--- src/rtl/commit_pkg.sv ---
// Shared types for the commit stage: ROB head entry layout, trap vector, FSM states.
// Latency: n/a (types and constants only).
// Backpressure: n/a.
package commit_pkg;

    localparam int COMMIT_WIDTH = 2;
    localparam int AREG_W       = 5;
    localparam int PREG_W       = 6;
    localparam int PC_W         = 32;
    localparam int ECODE_W      = 6;
    localparam int IDX_W        = (COMMIT_WIDTH > 1) ? $clog2(COMMIT_WIDTH) : 1;

    // Every exception redirects here; the handler reads the cause from excp_code_o.
    localparam logic [PC_W-1:0] TRAP_VECTOR = 32'h8000_0000;

    typedef struct packed {
        logic               complete;
        logic               exception;
        logic [ECODE_W-1:0] ecode;
        logic               mispredict;
        logic               is_store;
        logic               has_dest;
        logic [AREG_W-1:0]  areg;
        logic [PREG_W-1:0]  preg;
        logic [PREG_W-1:0]  old_preg;
        logic [PC_W-1:0]    pc;
        logic [PC_W-1:0]    target;
    } commit_entry_t;

    typedef enum logic [0:0] {
        ST_RUN   = 1'b0,
        ST_FLUSH = 1'b1
    } commit_state_t;

endpackage

--- src/rtl/commit_select.sv ---
// Picks the longest retirable prefix of the ROB head, plus the store and terminal slots.
// Latency: purely combinational.
// Backpressure: a store that is not accepted by the store buffer blocks itself and all younger slots.
import commit_pkg::*;

module commit_select (
    input  logic [COMMIT_WIDTH-1:0] valid,
    input  logic [COMMIT_WIDTH-1:0] complete,
    input  logic [COMMIT_WIDTH-1:0] exception,
    input  logic [COMMIT_WIDTH-1:0] mispredict,
    input  logic [COMMIT_WIDTH-1:0] is_store,
    input  logic                    store_ready,
    output logic [COMMIT_WIDTH-1:0] elig,
    output logic                    store_vld,
    output logic                    term_vld,
    output logic [IDX_W-1:0]        term_idx
);

    logic chain;
    logic seen_store;
    logic ok;
    logic real_store;

    // Walk oldest to youngest; chain drops at the first blocked or terminal slot.
    always_comb begin
        elig       = '0;
        store_vld  = 1'b0;
        term_vld   = 1'b0;
        term_idx   = '0;
        chain      = 1'b1;
        seen_store = 1'b0;
        ok         = 1'b0;
        real_store = 1'b0;
        for (int k = 0; k < COMMIT_WIDTH; k++) begin
            // A faulting store never reaches the store buffer, so it is not a store here.
            real_store = is_store[k] && !exception[k];
            ok         = chain && valid[k] && complete[k];
            if (ok && real_store && !seen_store) begin
                store_vld = 1'b1;
            end
            elig[k] = ok && (!real_store || (!seen_store && store_ready));
            if (elig[k] && (exception[k] || mispredict[k])) begin
                term_vld = 1'b1;
                term_idx = IDX_W'(k);
            end
            if (ok && real_store) begin
                seen_store = 1'b1;
            end
            chain = elig[k] && !exception[k] && !mispredict[k];
        end
    end

endmodule

--- src/rtl/commit_stage.sv ---
// In-order retirement: pops the eligible ROB prefix, writes the rename table, frees old pregs, flushes on terminals.
// Latency: pop/store_valid combinational; arch/free/flush/redirect/excp one cycle after the pop.
// Backpressure: store_ready_i low stalls the first store and everything younger; no pops during the flush cycle.
import commit_pkg::*;

module commit_stage (
    input  logic                                 clk,
    input  logic                                 rst,
    input  commit_entry_t [COMMIT_WIDTH-1:0]     rob_entry_i,
    input  logic [COMMIT_WIDTH-1:0]              rob_valid_i,
    output logic [COMMIT_WIDTH-1:0]              rob_pop_o,
    output logic                                 store_valid_o,
    input  logic                                 store_ready_i,
    output logic [COMMIT_WIDTH-1:0]              arch_we_o,
    output logic [COMMIT_WIDTH-1:0][AREG_W-1:0]  arch_areg_o,
    output logic [COMMIT_WIDTH-1:0][PREG_W-1:0]  arch_preg_o,
    output logic [COMMIT_WIDTH-1:0]              free_valid_o,
    output logic [COMMIT_WIDTH-1:0][PREG_W-1:0]  free_preg_o,
    output logic                                 flush_o,
    output logic                                 redirect_valid_o,
    output logic [PC_W-1:0]                      redirect_pc_o,
    output logic                                 excp_valid_o,
    output logic [ECODE_W-1:0]                   excp_code_o,
    output logic [PC_W-1:0]                      excp_pc_o
);

    commit_state_t state_q, state_d;

    logic [COMMIT_WIDTH-1:0] complete_v, exception_v, mispredict_v, is_store_v;
    logic [COMMIT_WIDTH-1:0] elig;
    logic                    sel_store_vld;
    logic                    term_vld;
    logic [IDX_W-1:0]        term_idx;
    logic                    pop_en;
    logic                    term_fire;
    commit_entry_t           term_entry;

    // Flatten per-slot flags for the selector.
    always_comb begin
        for (int k = 0; k < COMMIT_WIDTH; k++) begin
            complete_v[k]   = rob_entry_i[k].complete;
            exception_v[k]  = rob_entry_i[k].exception;
            mispredict_v[k] = rob_entry_i[k].mispredict;
            is_store_v[k]   = rob_entry_i[k].is_store;
        end
    end

    commit_select u_select (
        .valid       (rob_valid_i),
        .complete    (complete_v),
        .exception   (exception_v),
        .mispredict  (mispredict_v),
        .is_store    (is_store_v),
        .store_ready (store_ready_i),
        .elig        (elig),
        .store_vld   (sel_store_vld),
        .term_vld    (term_vld),
        .term_idx    (term_idx)
    );

    assign pop_en        = !rst && (state_q == ST_RUN);
    assign rob_pop_o     = pop_en ? elig : '0;
    assign store_valid_o = pop_en && sel_store_vld;
    assign term_fire     = pop_en && term_vld;
    assign term_entry    = rob_entry_i[term_idx];

    assign flush_o          = (state_q == ST_FLUSH);
    assign redirect_valid_o = (state_q == ST_FLUSH);

    // State register; reset also discards a flush that is in progress.
    always_ff @(posedge clk) begin
        if (rst) begin
            state_q <= ST_RUN;
        end else begin
            state_q <= state_d;
        end
    end

    // Next state: a retiring terminal buys exactly one flush cycle.
    always_comb begin
        state_d = state_q;
        case (state_q)
            ST_RUN:   if (term_fire) state_d = ST_FLUSH;
            ST_FLUSH: state_d = ST_RUN;
            default:  state_d = ST_RUN;
        endcase
    end

    // Retirement side effects, registered one cycle after the pop; data is zero when not enabled.
    always_ff @(posedge clk) begin
        if (rst) begin
            arch_we_o     <= '0;
            arch_areg_o   <= '0;
            arch_preg_o   <= '0;
            free_valid_o  <= '0;
            free_preg_o   <= '0;
            redirect_pc_o <= '0;
            excp_valid_o  <= 1'b0;
            excp_code_o   <= '0;
            excp_pc_o     <= '0;
        end else begin
            for (int k = 0; k < COMMIT_WIDTH; k++) begin
                if (rob_pop_o[k] && rob_entry_i[k].has_dest && !rob_entry_i[k].exception) begin
                    arch_we_o[k]    <= 1'b1;
                    arch_areg_o[k]  <= rob_entry_i[k].areg;
                    arch_preg_o[k]  <= rob_entry_i[k].preg;
                    free_valid_o[k] <= 1'b1;
                    free_preg_o[k]  <= rob_entry_i[k].old_preg;
                end else begin
                    arch_we_o[k]    <= 1'b0;
                    arch_areg_o[k]  <= '0;
                    arch_preg_o[k]  <= '0;
                    free_valid_o[k] <= 1'b0;
                    free_preg_o[k]  <= '0;
                end
            end
            if (term_fire) begin
                redirect_pc_o <= term_entry.exception ? TRAP_VECTOR : term_entry.target;
                excp_valid_o  <= term_entry.exception;
                excp_code_o   <= term_entry.exception ? term_entry.ecode : '0;
                excp_pc_o     <= term_entry.exception ? term_entry.pc : '0;
            end else begin
                redirect_pc_o <= '0;
                excp_valid_o  <= 1'b0;
                excp_code_o   <= '0;
                excp_pc_o     <= '0;
            end
        end
    end

endmodule

--- config.mk ---
export PLATFORM = asap7
export DESIGN_NAME = commit_stage
export DESIGN_NICKNAME = d
export VERILOG_FILES = /design/src/rtl/commit_pkg.sv /design/src/rtl/commit_select.sv /design/src/rtl/commit_stage.sv
export SDC_FILE = /design/constraint.sdc
export NUM_CORES = 1
export LEC_CHECK = 0
export BUFFER_PORTS_ARGS = -buffer_cell BUFx2_ASAP7_75t_R
export CORE_MARGIN = 1
export CORE_UTILIZATION = 47
export CORNER = BC
export CTS_BUF_LIST = BUFx2_ASAP7_75t_R
export CTS_CLUSTER_DIAMETER = 50
export CTS_CLUSTER_SIZE = 16
export DETAILED_ROUTE_END_ITERATION = 8
export GPL_TIMING_DRIVEN = 1
export PLACE_DENSITY = 0.81
export SETUP_SLACK_MARGIN = 40.0
export SKIP_LAST_GASP = 1
export SYNTH_ARGS = -nofsm -noshare
export SYNTH_HDL_FRONTEND = slang
export SYNTH_HIERARCHICAL = 1
export SYNTH_MINIMUM_KEEP_SIZE = 0
export SYNTH_SLANG_ARGS = --single-unit
export TNS_END_PERCENT = 5
--- constraint.sdc ---
# times in ps, capacitances in fF
create_clock -name clk -period 278 [get_ports clk]
set_input_delay 41.7 -clock clk [delete_from_list [all_inputs] [get_ports clk]]
set_output_delay 41.7 -clock clk [all_outputs]
set_load 5 [all_outputs]
Yosys cells after proc, flatten, opt, wreduce, memory -nomap -nowiden
Cells that the tools add are included.

word-level totals
  output and inout port bits = 114
  input bits = 189
  flip-flop bits (word level) = 108
  word-level logic and storage cells = 70

cells by class
  order comparisons = 1
  reduce and logical (&&, ||, !) cells = 38
  muxes and demuxes = 13
  bitwise logic cells = 5

operators with widths
  cell                  number
  $mux W91              2
  $mux W32              1
  $logic_and A1 B1 Y1   22
  $mux W1               8
  $logic_not A1 Y1      7
  $reduce_or A2 Y1      3
  $reduce_or A3 Y1      2
  $not A1 Y1            5
  $logic_or A1 B1 Y1    4
  $lt A1 B2 Y1 const B  1
  $mux W2               1
  $pmux W1 S2           1

Logic depth before layout (Yosys ltp)
Gate-level depths: netlist of the first run.

  depth in word-level cells = 16
  mapped depth = 9
  gate-level depth less buffers = 6

Cells and area by module
The synthesis of the first run kept the hierarchy.

by module, submodules not included
  module         area each (sq um)  instances  cells each  seq. area each (sq um)
  commit_stage   64.196             1          510         31.493
  commit_select  1.968              1          19          0.000

Worst setup path after synthesis of the first run
No wires, ideal clock.

  path type = input to register
  start = in rob_valid_i[0]
  end = reg redirect_pc_o[0]
  slack = 55.6 ps
  stages on the path = 9
  arrival time = 207.2 ps
  setup time = 15.2 ps
  cell sequence = AND2x2 > OA31x2 > OA211x2 > BUFx6f > BUFx6f > AND2x4 > AOI21x1 > BUFx6f > AND3x2

on the way
  longest elaborated chain between the ends = 12

ends and longest elaborated chain
  what                                            RTL line             source
  start: declaration                              commit_stage.sv:10   input logic [COMMIT_WIDTH-1:0] rob_valid_i,
  $logic_and A1 B1 Y1 *                           commit_select.sv:37  ok = chain && valid[k] && complete[k];
  $logic_and A1 B1 Y1 *                           commit_select.sv:41  elig[k] = ok && (!real_store || (!seen_store && store_ready));
  net elig[0]                                     commit_stage.sv:30   logic [COMMIT_WIDTH-1:0] elig;
  $logic_and A1 B1 Y1 * (2 in series)             commit_select.sv:49  chain = elig[k] && !exception[k] && !mispredict[k];
  $logic_and A1 B1 Y1 * (2 in series)             commit_select.sv:37
  $logic_and A1 B1 Y1 *                           commit_select.sv:41
  $logic_and A1 B1 Y1 *                           commit_select.sv:42  if (elig[k] && (exception[k] || mispredict[k])) begin
  $mux W1 *                                       commit_select.sv:42
  net term_idx                                    commit_stage.sv:33   logic [IDX_W-1:0] term_idx;
  $mux W91 (not written as such) * (2 in series)  commit_stage.sv:65   assign term_entry = rob_entry_i[term_idx];
  $reduce_or A3 Y1 (no source line)               n/a
  end signal: assignment                          commit_stage.sv:118  redirect_pc_o <= term_entry.exception ? TRAP_VECTOR : term_entry.target;
  end: declaration                                commit_stage.sv:21   output logic [PC_W-1:0] redirect_pc_o,

The timed path passes the listed nets; every way through them passes the cells marked *. The select of a mux whose other input is x is not followed.
A chain may end at the register's enable or synchronous reset.

Final worst setup path of the first run
  start = in rob_entry_i[90] in the netlist's numbering
  end = out rob_pop_o[1]

on the way
  longest elaborated chain between the ends = 11

ends and longest elaborated chain
  what                               RTL line                                  source
  start: declaration                 commit_stage.sv:9                         input commit_entry_t [COMMIT_WIDTH-1:0] rob_entry_i,
  $logic_not A1 Y1 *                 commit_select.sv:36, commit_select.sv:49
  $logic_and A1 B1 Y1                commit_select.sv:36                       real_store = is_store[k] && !exception[k];
  $logic_not A1 Y1                   commit_select.sv:41
  $logic_or A1 B1 Y1                 commit_select.sv:41
  $logic_and A1 B1 Y1                commit_select.sv:41
  $logic_and A1 B1 Y1 (2 in series)  commit_select.sv:49
  $logic_and A1 B1 Y1 (2 in series)  commit_select.sv:37
  $logic_and A1 B1 Y1 *              commit_select.sv:41
  net elig[1]                        commit_stage.sv:30
  $mux W2 *                          commit_stage.sv:62                        assign rob_pop_o = pop_en ? elig : '0;
  end: declaration                   commit_stage.sv:11                        output logic [COMMIT_WIDTH-1:0] rob_pop_o,

The timed path passes the listed nets; every way through them passes the cells marked *.

==> results.py, run 1 <==
metrics = {
    "synth": {
        "yosysWarningCount": 33,
        "yosys.area_share.xor_xnor": 0,
        "main_combinational_cell_family_by_area_after_synthesis": "simple AND/OR/NAND/NOR gates",
        "postSynthRegisterBits": 108,
        "most_common_flop_cell_mapped_by_yosys": "DFFHQNx1",
        "synthTopCellsByArea": "DFFHQNx1 (48%), AND2x2 (14%), AND3x2 (10%)",
        "synth-seq-area-share": 0.476,
        "netlist-cell-type-count": 27,
        "post_synthesis_simple_gate_area_fraction": 0.275,
        "syn-instance-count": 529,
        "synth_largest_area_cell": "DFFHQNx1",
        "async_flop_share": 0,
        "postSynthNetCount": 718,
        "synthAdderAreaFrac": 0,
        "most_frequent_cell_after_synthesis": "INVx1",
        "compound_cell_area_share_of_the_yosys_netlist": 0.111,
        "netlist_area_sq_um": 66.2,
        "synth_top_cells_by_count": "INVx1 (113), DFFHQNx1 (108), AND2x2 (106)",
        "synthDominantCellAreaShare": 0.476,
        "synthesis.area_per_instance_sq_um": 0.125,
    },
    "finish": {
        "antenna-diode-count": 0,
        "share_of_layout_cells_above_drive_strength_1": 0.642,
        "number_of_nets_in_the_finished_design": 1036,
        "filler_cell_count": 661,
        "final-instance-count-excl-fill": 938,
        "finish.utilization": 0.665,
        "layout-area-overhead-vs-synth_pct": 38.0,
    },
    "worst_setup_path": {
        "rr_endpoint": "excp_pc_o[29]",
        "slowest_stage": "OA211x2",
        "timing.reg2reg.setup_slack_ps": 105,
        "endpoint_kind": "primary output",
        "crit_fanout": 7,
        "startpoint": "rob_entry_i[90]",
        "worstSetupPathType": "in2out",
        "cp_data_required_time_ps": 236,
        "timing.critical_path.from_type": "input pin",
        "crit_chain": "BUFx2, NOR2x1, AND3x1, OA211x2, AND3x1, BUFx2",
        "path_buf_inv": 2,
        "critPathTopFamily": "simple AND/OR/NAND/NOR gates",
        "arrival_ps": 161,
        "cpPeakStageDelay_ps": 30,
        "timing.reg2reg.worst_path_depth": 3,
        "crit-reg2reg-launch": "flush_o",
    },
    "timing": {
        "tightest_slew_ps": 109,
        "rsz0062_at_grt": "no",
        "timing.final.crit_share": 0.730,
        "post-route-worst-setup-slack_ps": 75.1,
        "setup_viol": 0,
        "slew_headroom": 0.658,
        "worst_clock_skew_ps": 5.68,
        "final_max_slew_viol_count": 0,
        "fmax_mhz": 4930,
        "final_period_minus_worst_setup_slack_ps": 203,
        "hold_viol_final": 0,
        "fin_tns_setup_ps": 0,
    },
    "placed_design": {
        "detailed_place_hpwl_um": 1380,
        "routabilityCongestion": 0.594,
        "post-place-ws_ps": 30.4,
        "portBuffers": 302,
        "placedCellCount": 888,
    },
    "worst_hold_path": {
        "hold_depth": 3,
        "min-delay-start": "rob_entry_i[52]",
        "min_to": "excp_pc_o[20]",
        "timing.hold.worst.class": "in2reg",
    },
    "power_and_ir_drop": {
        "netSwitchingPower_uw": 283,
        "power_frac_clock": 0.278,
        "power_mw": 1.03,
        "worst_ir_drop_vdd_v": 0.00512,
        "comb_power_share": 0.145,
        "internal_power_uw": 749,
        "powerDensity_nw_per_um2": 11300,
        "power_switching_share": 0.274,
        "p_seq_frac": 0.577,
        "cellLeakagePower_nw": 58.6,
    },
    "drt": {
        "wirelength_um": 1760,
        "route.detailed.vias_per_inst": 5.91,
        "post_drt_wl_per_cell_um": 1.88,
        "detail_route.first_pass.iterations": 4,
        "route.vias.total": 5547,
        "post-route-drc-count": 0,
        "dr.first_iter.drc_count": 93,
        "ant_nets": 0,
    },
    "clocking": {
        "htreeDepth": 3,
        "clock-root-buffer": "BUFx2",
        "path_clk_slew_ps": 44,
        "clock_path_buffers": 2,
        "cts_resized": 0,
        "cts_sinks": 108,
        "clk-insertion-delay-late_ps": 53,
        "cts_inserted_buffers": 9,
        "cts_tree": "built",
    },
    "run": {
        "max_cap_viols": 0,
    },
    "floorplan": {
        "placeableCoreArea_sq_um": 137,
        "core.rowCount": 43,
        "dieHeight_um": 13.9,
        "chipWidth_um": 13.9,
        "die_area_sq_um": 192,
        "i_o_pin_total": 303,
        "initial_core_util": 0.482,
    },
    "global_route": {
        "number_of_global_route_vias_before_repair": 5570,
        "grt_max_degree": 46,
        "total_global_routing_overflow": 0,
        "global_route.usage.total": 0.110,
        "grt_first_pass_wirelength_um": 2690,
    },
    "outcome": {
        "outcome": "complete, no violations",
    },
}
[layout by cell type, fill, tap and decap left out, types with 3 or more instances in the layout]
cell type	instances
INVx4	3
AND2x2	106
AO21x1	70
BUFx3	6
AND3x1	6
NAND2x1	3
BUFx2	345
AND3x2	67
DFFHQNx1	108
INVx1	113
[worst max path at each step]
stage / endpoint / slack (ps) / cells after the start
final: rob_pop_o[1] / 75 / 6
after global routing: store_valid_o / 67 / 2
after CTS: store_valid_o / 73 / 2
after detailed placement: redirect_pc_o[9] / 30 / 8
after global placement: excp_code_o[4] / 34 / 8
after floorplan: redirect_pc_o[0] / 56 / 9
[cells by family after synthesis]
group                  count (synthesis)
AOI/OAI and AO/OA                     79
buffers and inverters                152
DFF                                  108
and+or+nand+nor                      190
[cell type report]
| class | instances | area, sq um | share of cell area |
|---|---|---|---|
| Timing Repair Buffer | 344 | 25.3 | 0.277 |
| Tap cell | 86 | 2.51 | 0.0275 |
| Multi-Input combinational cell | 269 | 25.5 | 0.280 |
| Clock buffer | 9 | 0.656 | 0.00719 |
| Inverter | 115 | 5.07 | 0.0556 |
| Sequential cell | 108 | 31.5 | 0.345 |
| Clock inverter | 7 | 0.729 | 0.00798 |
[metal layers]
layer | routed length [um] | GRT usage
M7 | 0 | 0
M6 | 0 | 0
M5 | 145 | 0.0567
M4 | 280 | 0.0659
M3 | 753 | 0.206
M2 | 580 | 0.216
[worst reg2reg max path, delay by kind of cell, from the launching register on]
kind,cells,stage delay [ps]
and+or+nand+nor,2,74
buffers and inverters,1,27
DFF,1,61
[state kept, by name, indices dropped and copies added, names as in the netlist]
name / count
arch_areg_o: 10
arch_preg_o: 12
excp_valid_o: 1
excp_pc_o: 32
free_valid_o: 2
redirect_pc_o: 32
flush_o: 1
free_preg_o: 12
excp_code_o: 6
[power groups by stage]
stage	sequential (mW)	clock (mW)	combinational [mW]
final	0.596	0.287	0.149
after global routing	0.597	0.309	0.155
after CTS	0.595	0.289	0.149
after detailed placement	0.618	0	0.138
after global placement	0.617	0	0.136
after floorplan	0.617	0	0.0728
[per-stage QoR]
stage,hold slack [ps],instance area (sq um)
6_report,6.30,91.3
3_3_place_gp,56.6,87.4
5_1_grt,1.69,91.3
2_1_floorplan,44.6,66.2
4_1_cts,6.16,91.3
3_5_place_dp,56.7,87.4
[repair_timing]
item | in CTS | in global routing
hold buffers | 34 | 0
endpoints found under the hold margin | 34 | 0
setup buffers | 0 | 0
Power figures use the tool's default switching activity.
==> run 2, diff against run 1 <==
==> constraint.sdc (replaced) <==
# times in ps, capacitances in fF
create_clock -name clk -period 210 [get_ports clk]
set_input_delay 31.5 -clock clk [delete_from_list [all_inputs] [get_ports clk]]
set_output_delay 31.5 -clock clk [all_outputs]
set_load 5 [all_outputs]
==> results.py, run 2 (synthesis gave the netlist of run 1 again) <==
metrics = {
    "worst_hold_path": {
        "timing.hold.worst.class": "in2reg",
    },
    "floorplan": {
        "i_o_pin_total": 303,
        "placeableCoreArea_sq_um": 137,
        "die_area_sq_um": 192,
        "core.rowCount": 43,
        "initial_core_util": 0.482,
        "chipWidth_um": 13.9,
        "dieHeight_um": 13.9,
    },
    "clocking": {
        "path_clk_slew_ps": 37,
        "htreeDepth": 3,
        "cts_sinks": 108,
        "cts_tree": "built",
        "clock-root-buffer": "BUFx2",
        "clock_path_buffers": 2,
        "cts_inserted_buffers": 9,
        "clk-insertion-delay-late_ps": 52,
    },
    "power_and_ir_drop": {
        "powerDensity_nw_per_um2": 13800,
        "power_frac_clock": 0.255,
        "comb_power_share": 0.182,
        "p_seq_frac": 0.564,
        "power_switching_share": 0.268,
        "worst_ir_drop_vdd_v": 0.00644,
        "netSwitchingPower_uw": 374,
        "internal_power_mw": 1.02,
        "cellLeakagePower_nw": 65.6,
    },
    "placed_design": {
        "portBuffers": 302,
        "routabilityCongestion": 0.595,
        "detailed_place_hpwl_um": 1370,
    },
    "drt": {
        "detail_route.first_pass.iterations": 3,
        "m3_wl_post_dr_um": 904,
        "ant_nets": 0,
        "post_drt_wl_per_cell_um": 1.87,
        "wl_m2_um": 604,
        "wirelength_um": 1970,
        "dr.first_iter.drc_count": 98,
        "post-route-drc-count": 0,
        "dr_wl_m4_um": 290,
        "route.vias.total": 6250,
        "route.detailed.vias_per_inst": 5.91,
    },
    "timing": {
        "final_period_minus_worst_setup_slack_ps": 182,
        "setup_viol": 0,
        "timing.final.crit_share": 0.864,
        "tightest_slew_ps": 66.0,
        "rsz0062_at_grt": "yes",
        "worst_clock_skew_ps": 4.67,
        "fin_tns_setup_ps": 0,
        "fmax_mhz": 5510,
        "slew_headroom": 0.794,
        "hold_viol_final": 0,
        "final_max_slew_viol_count": 0,
    },
    "finish": {
        "layout-area-overhead-vs-synth_pct": 52.7,
        "multiInputGateArea_sq_um": 25.6,
        "number_of_nets_in_the_finished_design": 1155,
        "ff_latch_area_sq_um": 31.5,
        "layout_common_cells": "BUFx2 (440), INVx1 (113), DFFHQNx1 (107), AND2x2 (105), AO21x1 (70)",
        "reg_top3": "excp_pc_o: 32 flops, redirect_pc_o: 32 flops",
        "filler_cell_count": 591,
        "antenna-diode-count": 0,
        "finish.utilization": 0.736,
        "share_of_layout_cells_above_drive_strength_1": 0.686,
        "mostFrequentLayoutCell": "BUFx2",
    },
    "worst_setup_path": {
        "critical_path.most_common_cell": "BUFx3",
        "path_buf_inv": 3,
        "timing.critical_path.from_type": "input pin",
        "endpoint_kind": "primary output",
        "arrival_ps": 150,
        "crit_chain": "BUFx3, NOR2x1, BUFx3, AND3x1, OA211x2, AND3x1, BUFx3",
        "critPathTopFamily": "simple AND/OR/NAND/NOR gates",
        "crit_fanout": 4,
        "cpPeakStageDelay_ps": 23,
        "worstSetupPathType": "in2out",
        "cp_data_required_time_ps": 179,
        "slowest_stage": "OA211x2",
    },
    "global_route": {
        "grt_max_degree": 40,
        "grt_first_pass_wirelength_um": 2910,
        "number_of_global_route_vias_before_repair": 6189,
        "global_route.usage.total": 0.120,
        "total_global_routing_overflow": 0,
    },
    "run": {
        "max_cap_viols": 0,
    },
    "outcome": {
        "outcome": "complete, no violations",
    },
}
==> run 2: cell count changes in the layout (fill, tap and decap cells not counted), moves of 2 or more <==
cell and delta:
BUFx6f +9, BUFx3 +14, INVx4 -2, INVx2 +3, BUFx2 +95
==> run 2: path summary, 6_finish.rpt <==
kind                                       from  cells past startpoint  slack, ps              end
worst max-delay path            rob_entry_i[90]                      7         28     rob_pop_o[1]
worst min-delay path            rob_entry_i[86]                      3          5   excp_code_o[2]
worst max register to register          flush_o                      3         45   excp_code_o[1]
worst min register to register          flush_o                      2         79  free_valid_o[1]
==> run 2: layout make-up <==
class                      count  area share
sequential                   108       0.312
tap                           86      0.0248
clock inverter                 7     0.00823
multi-input combinational    269       0.253
timing repair buffer         463       0.345
clock buffer                   9     0.00649
inverter                     115      0.0502
==> run 2: per-layer routing <==
layer | GRT usage | share of wire | vias up
M7 | 0 | 0 | -
M6 | 0 | 0 | 2
M5 | 0.0702 | 0.088 | 2
M4 | 0.0700 | 0.15 | 175
M3 | 0.232 | 0.46 | 554
M2 | 0.221 | 0.31 | 3039
M1 | - | - | 2478
==> run 2: through the flow <==
step / worst slack [ps] / power [mW] / cells / cell area [sq um] / hold WS (ps)
finish: 28.5 / 1.40 / 1057 / 101 / 5.15
global route: 24.4 / 1.44 / 1057 / 101 / 0.183
CTS: 29.0 / 1.39 / 1043 / 100 / 0.0258
detailed placement: -7.95 / 1.01 / 902 / 89.1 / 46.5
global placement: -3.72 / 1.01 / 902 / 89.1 / 46.4
floorplan: 2.60 / 0.914 / 529 / 66.4 / 34.4
==> run 2: timing repair <==
| item | CTS | global route |
|---|---|---|
| resized for setup | 12 | 0 |
| pin swaps | 7 | 0 |
| hold endpoints to repair | 88 | 14 |
| endpoints found under the setup margin | 5 | 5 |
| setup buffers | 4 | 0 |
| gates cloned | 0 | 0 |
| hold buffers | 121 | 14 |
==> run 2: worst min-delay path: stages <==
cell and delay [ps]:
BUFx2 11, AO21x1 15, AND3x2 14
==> run 2: power by group through the flow <==
stage	logic [mW]	clock network [mW]	registers, mW
final	0.254	0.356	0.788
after global routing	0.262	0.384	0.789
after CTS	0.244	0.358	0.788
after detailed placement	0.191	0	0.818
after global placement	0.189	0	0.817
after floorplan	0.0973	0	0.817
==> run 3, diff against run 2 <==
--- a/config.mk
+++ b/config.mk
@@ -7,14 +7,14 @@
 export LEC_CHECK = 0
 export BUFFER_PORTS_ARGS = -buffer_cell BUFx2_ASAP7_75t_R
 export CORE_MARGIN = 1
-export CORE_UTILIZATION = 47
+export CORE_UTILIZATION = 50
 export CORNER = BC
 export CTS_BUF_LIST = BUFx2_ASAP7_75t_R
 export CTS_CLUSTER_DIAMETER = 50
 export CTS_CLUSTER_SIZE = 16
 export DETAILED_ROUTE_END_ITERATION = 8
 export GPL_TIMING_DRIVEN = 1
-export PLACE_DENSITY = 0.81
+export PLACE_DENSITY = 0.85
 export SETUP_SLACK_MARGIN = 40.0
 export SKIP_LAST_GASP = 1
 export SYNTH_ARGS = -nofsm -noshare
==> constraint.sdc (replaced) <==
# times in ps, capacitances in fF
create_clock -name clk -period 220 [get_ports clk]
set_input_delay 33 -clock clk [delete_from_list [all_inputs] [get_ports clk]]
set_output_delay 33 -clock clk [all_outputs]
set_load 5 [all_outputs]
==> results.py, run 3 (synthesis gave the netlist of run 1 again) <==
metrics = {
    "global_route": {
        "number_of_global_route_vias_before_repair": 5624,
        "global_route.usage.total": 0.111,
        "total_global_routing_overflow": 0,
        "grt_max_degree": 71,
        "grt_first_pass_wirelength_um": 2560,
    },
    "worst_hold_path": {
        "timing.hold.worst.class": "in2reg",
    },
    "drt": {
        "route.detailed.vias_per_inst": 5.81,
        "dr.first_iter.drc_count": 79,
        "post-route-drc-count": 0,
        "wirelength_um": 1770,
        "route.vias.total": 5716,
        "detail_route.first_pass.iterations": 3,
        "ant_nets": 0,
        "post_drt_wl_per_cell_um": 1.80,
    },
    "floorplan": {
        "chipWidth_um": 13.5,
        "core.rowCount": 42,
        "placeableCoreArea_sq_um": 130,
        "dieHeight_um": 13.5,
        "die_area_sq_um": 182,
        "initial_core_util": 0.510,
        "i_o_pin_total": 303,
    },
    "placed_design": {
        "routabilityCongestion": 0.575,
        "detailed_place_hpwl_um": 1340,
        "portBuffers": 302,
        "post-place-ws_ps": 3.94,
    },
    "timing": {
        "hold_viol_final": 0,
        "post-route-worst-setup-slack_ps": 38.5,
        "rsz0062_at_grt": "yes",
        "slew_headroom": 0.725,
        "fmax_mhz": 5510,
        "tightest_slew_ps": 87.8,
        "final_max_slew_viol_count": 0,
        "worst_clock_skew_ps": 4.16,
        "timing.final.crit_share": 0.825,
        "setup_viol": 0,
        "fin_tns_setup_ps": 0,
        "final_period_minus_worst_setup_slack_ps": 182,
    },
    "clocking": {
        "cts_sinks": 108,
        "clk-insertion-delay-late_ps": 50,
        "cts_inserted_buffers": 9,
        "htreeDepth": 3,
        "cts_tree": "built",
        "clock-root-buffer": "BUFx2",
        "path_clk_slew_ps": 38,
        "clock_path_buffers": 2,
    },
    "worst_setup_path": {
        "arrival_ps": 149,
        "worstSetupPathType": "in2out",
        "crit_fanout": 4,
        "endpoint_kind": "primary output",
        "cp_data_required_time_ps": 187,
        "timing.critical_path.from_type": "input pin",
    },
    "power_and_ir_drop": {
        "powerDensity_nw_per_um2": 13400,
        "worst_ir_drop_vdd_v": 0.00517,
        "cellLeakagePower_nw": 62.2,
    },
    "finish": {
        "layout-area-overhead-vs-synth_pct": 44.4,
        "multiInputGateArea_sq_um": 25.7,
        "reg_top3": "excp_pc_o: 32 flops, redirect_pc_o: 32 flops",
        "antenna-diode-count": 0,
        "share_of_layout_cells_above_drive_strength_1": 0.663,
        "layout_common_cells": "BUFx2 (376), INVx1 (112), DFFHQNx1 (107), AND2x2 (105), AO21x1 (70)",
        "ff_latch_area_sq_um": 31.5,
        "number_of_nets_in_the_finished_design": 1084,
        "filler_cell_count": 599,
        "mostFrequentLayoutCell": "BUFx2",
    },
    "run": {
        "max_cap_viols": 0,
    },
    "outcome": {
        "outcome": "complete, no violations",
    },
}
run 3: final timing paths:
check / start / to / slack, ps / depth (start not counted)
max: rob_entry_i[91] / rob_pop_o[1] / 38 / 7
min: rob_entry_i[23] / redirect_pc_o[23] / 3 / 3
max reg2reg: flush_o / excp_code_o[2] / 68 / 3
min reg2reg: flush_o / free_valid_o[1] / 80 / 2
run 3: final cells by class:
| cell class | count | area share |
|---|---|---|
| Timing Repair Buffer | 392 | 0.310 |
| Clock buffer | 9 | 0.00687 |
| Inverter | 115 | 0.0532 |
| Sequential cell | 108 | 0.330 |
| Multi-Input combinational cell | 269 | 0.269 |
| Tap cell | 84 | 0.0256 |
| Clock inverter | 6 | 0.00519 |
run 3: routing by layer:
layer	up-vias	wire, um	GRT usage
M3	465	809	0.225
M2	2754	531	0.197
M5	0	158	0.0619
M4	162	265	0.0638
M7	-	0	0
M1	2335	-	-
M6	0	0	0
run 3: metrics by stage:
step	instance area [sq um]	instances	utilization	power, mW	hold slack, ps
floorplan	66.4	529	-	0.873	35.9
global placement	88.4	894	0.681	0.958	47.9
detailed placement	88.4	894	0.681	0.960	48.0
CTS	92.6	945	0.714	1.27	0.989
global route	95.6	983	0.736	1.32	0.0160
finish	95.6	983	0.736	1.28	2.76
run 3: report_power, final:
part           internal (mW)  total, mW  switching, mW
Sequential             0.749      0.752        0.00298
Clock                 0.0741      0.319          0.245
Combinational          0.128      0.213         0.0850
run 3: what timing repair did:
item | in CTS | in global routing
setup buffers | 2 | 1
hold buffers | 34 | 37
setup endpoints to repair | 5 | 5
gates resized for setup | 15 | 2
hold endpoints to repair | 34 | 37
pin swaps | 4 | 4
run 3: critical path: stages:
cell	delay (ps)
BUFx12f	9
AND2x4	12
OA31x2	22
BUFx6f	13
OA211x2	21
AND3x1	18
BUFx3	17
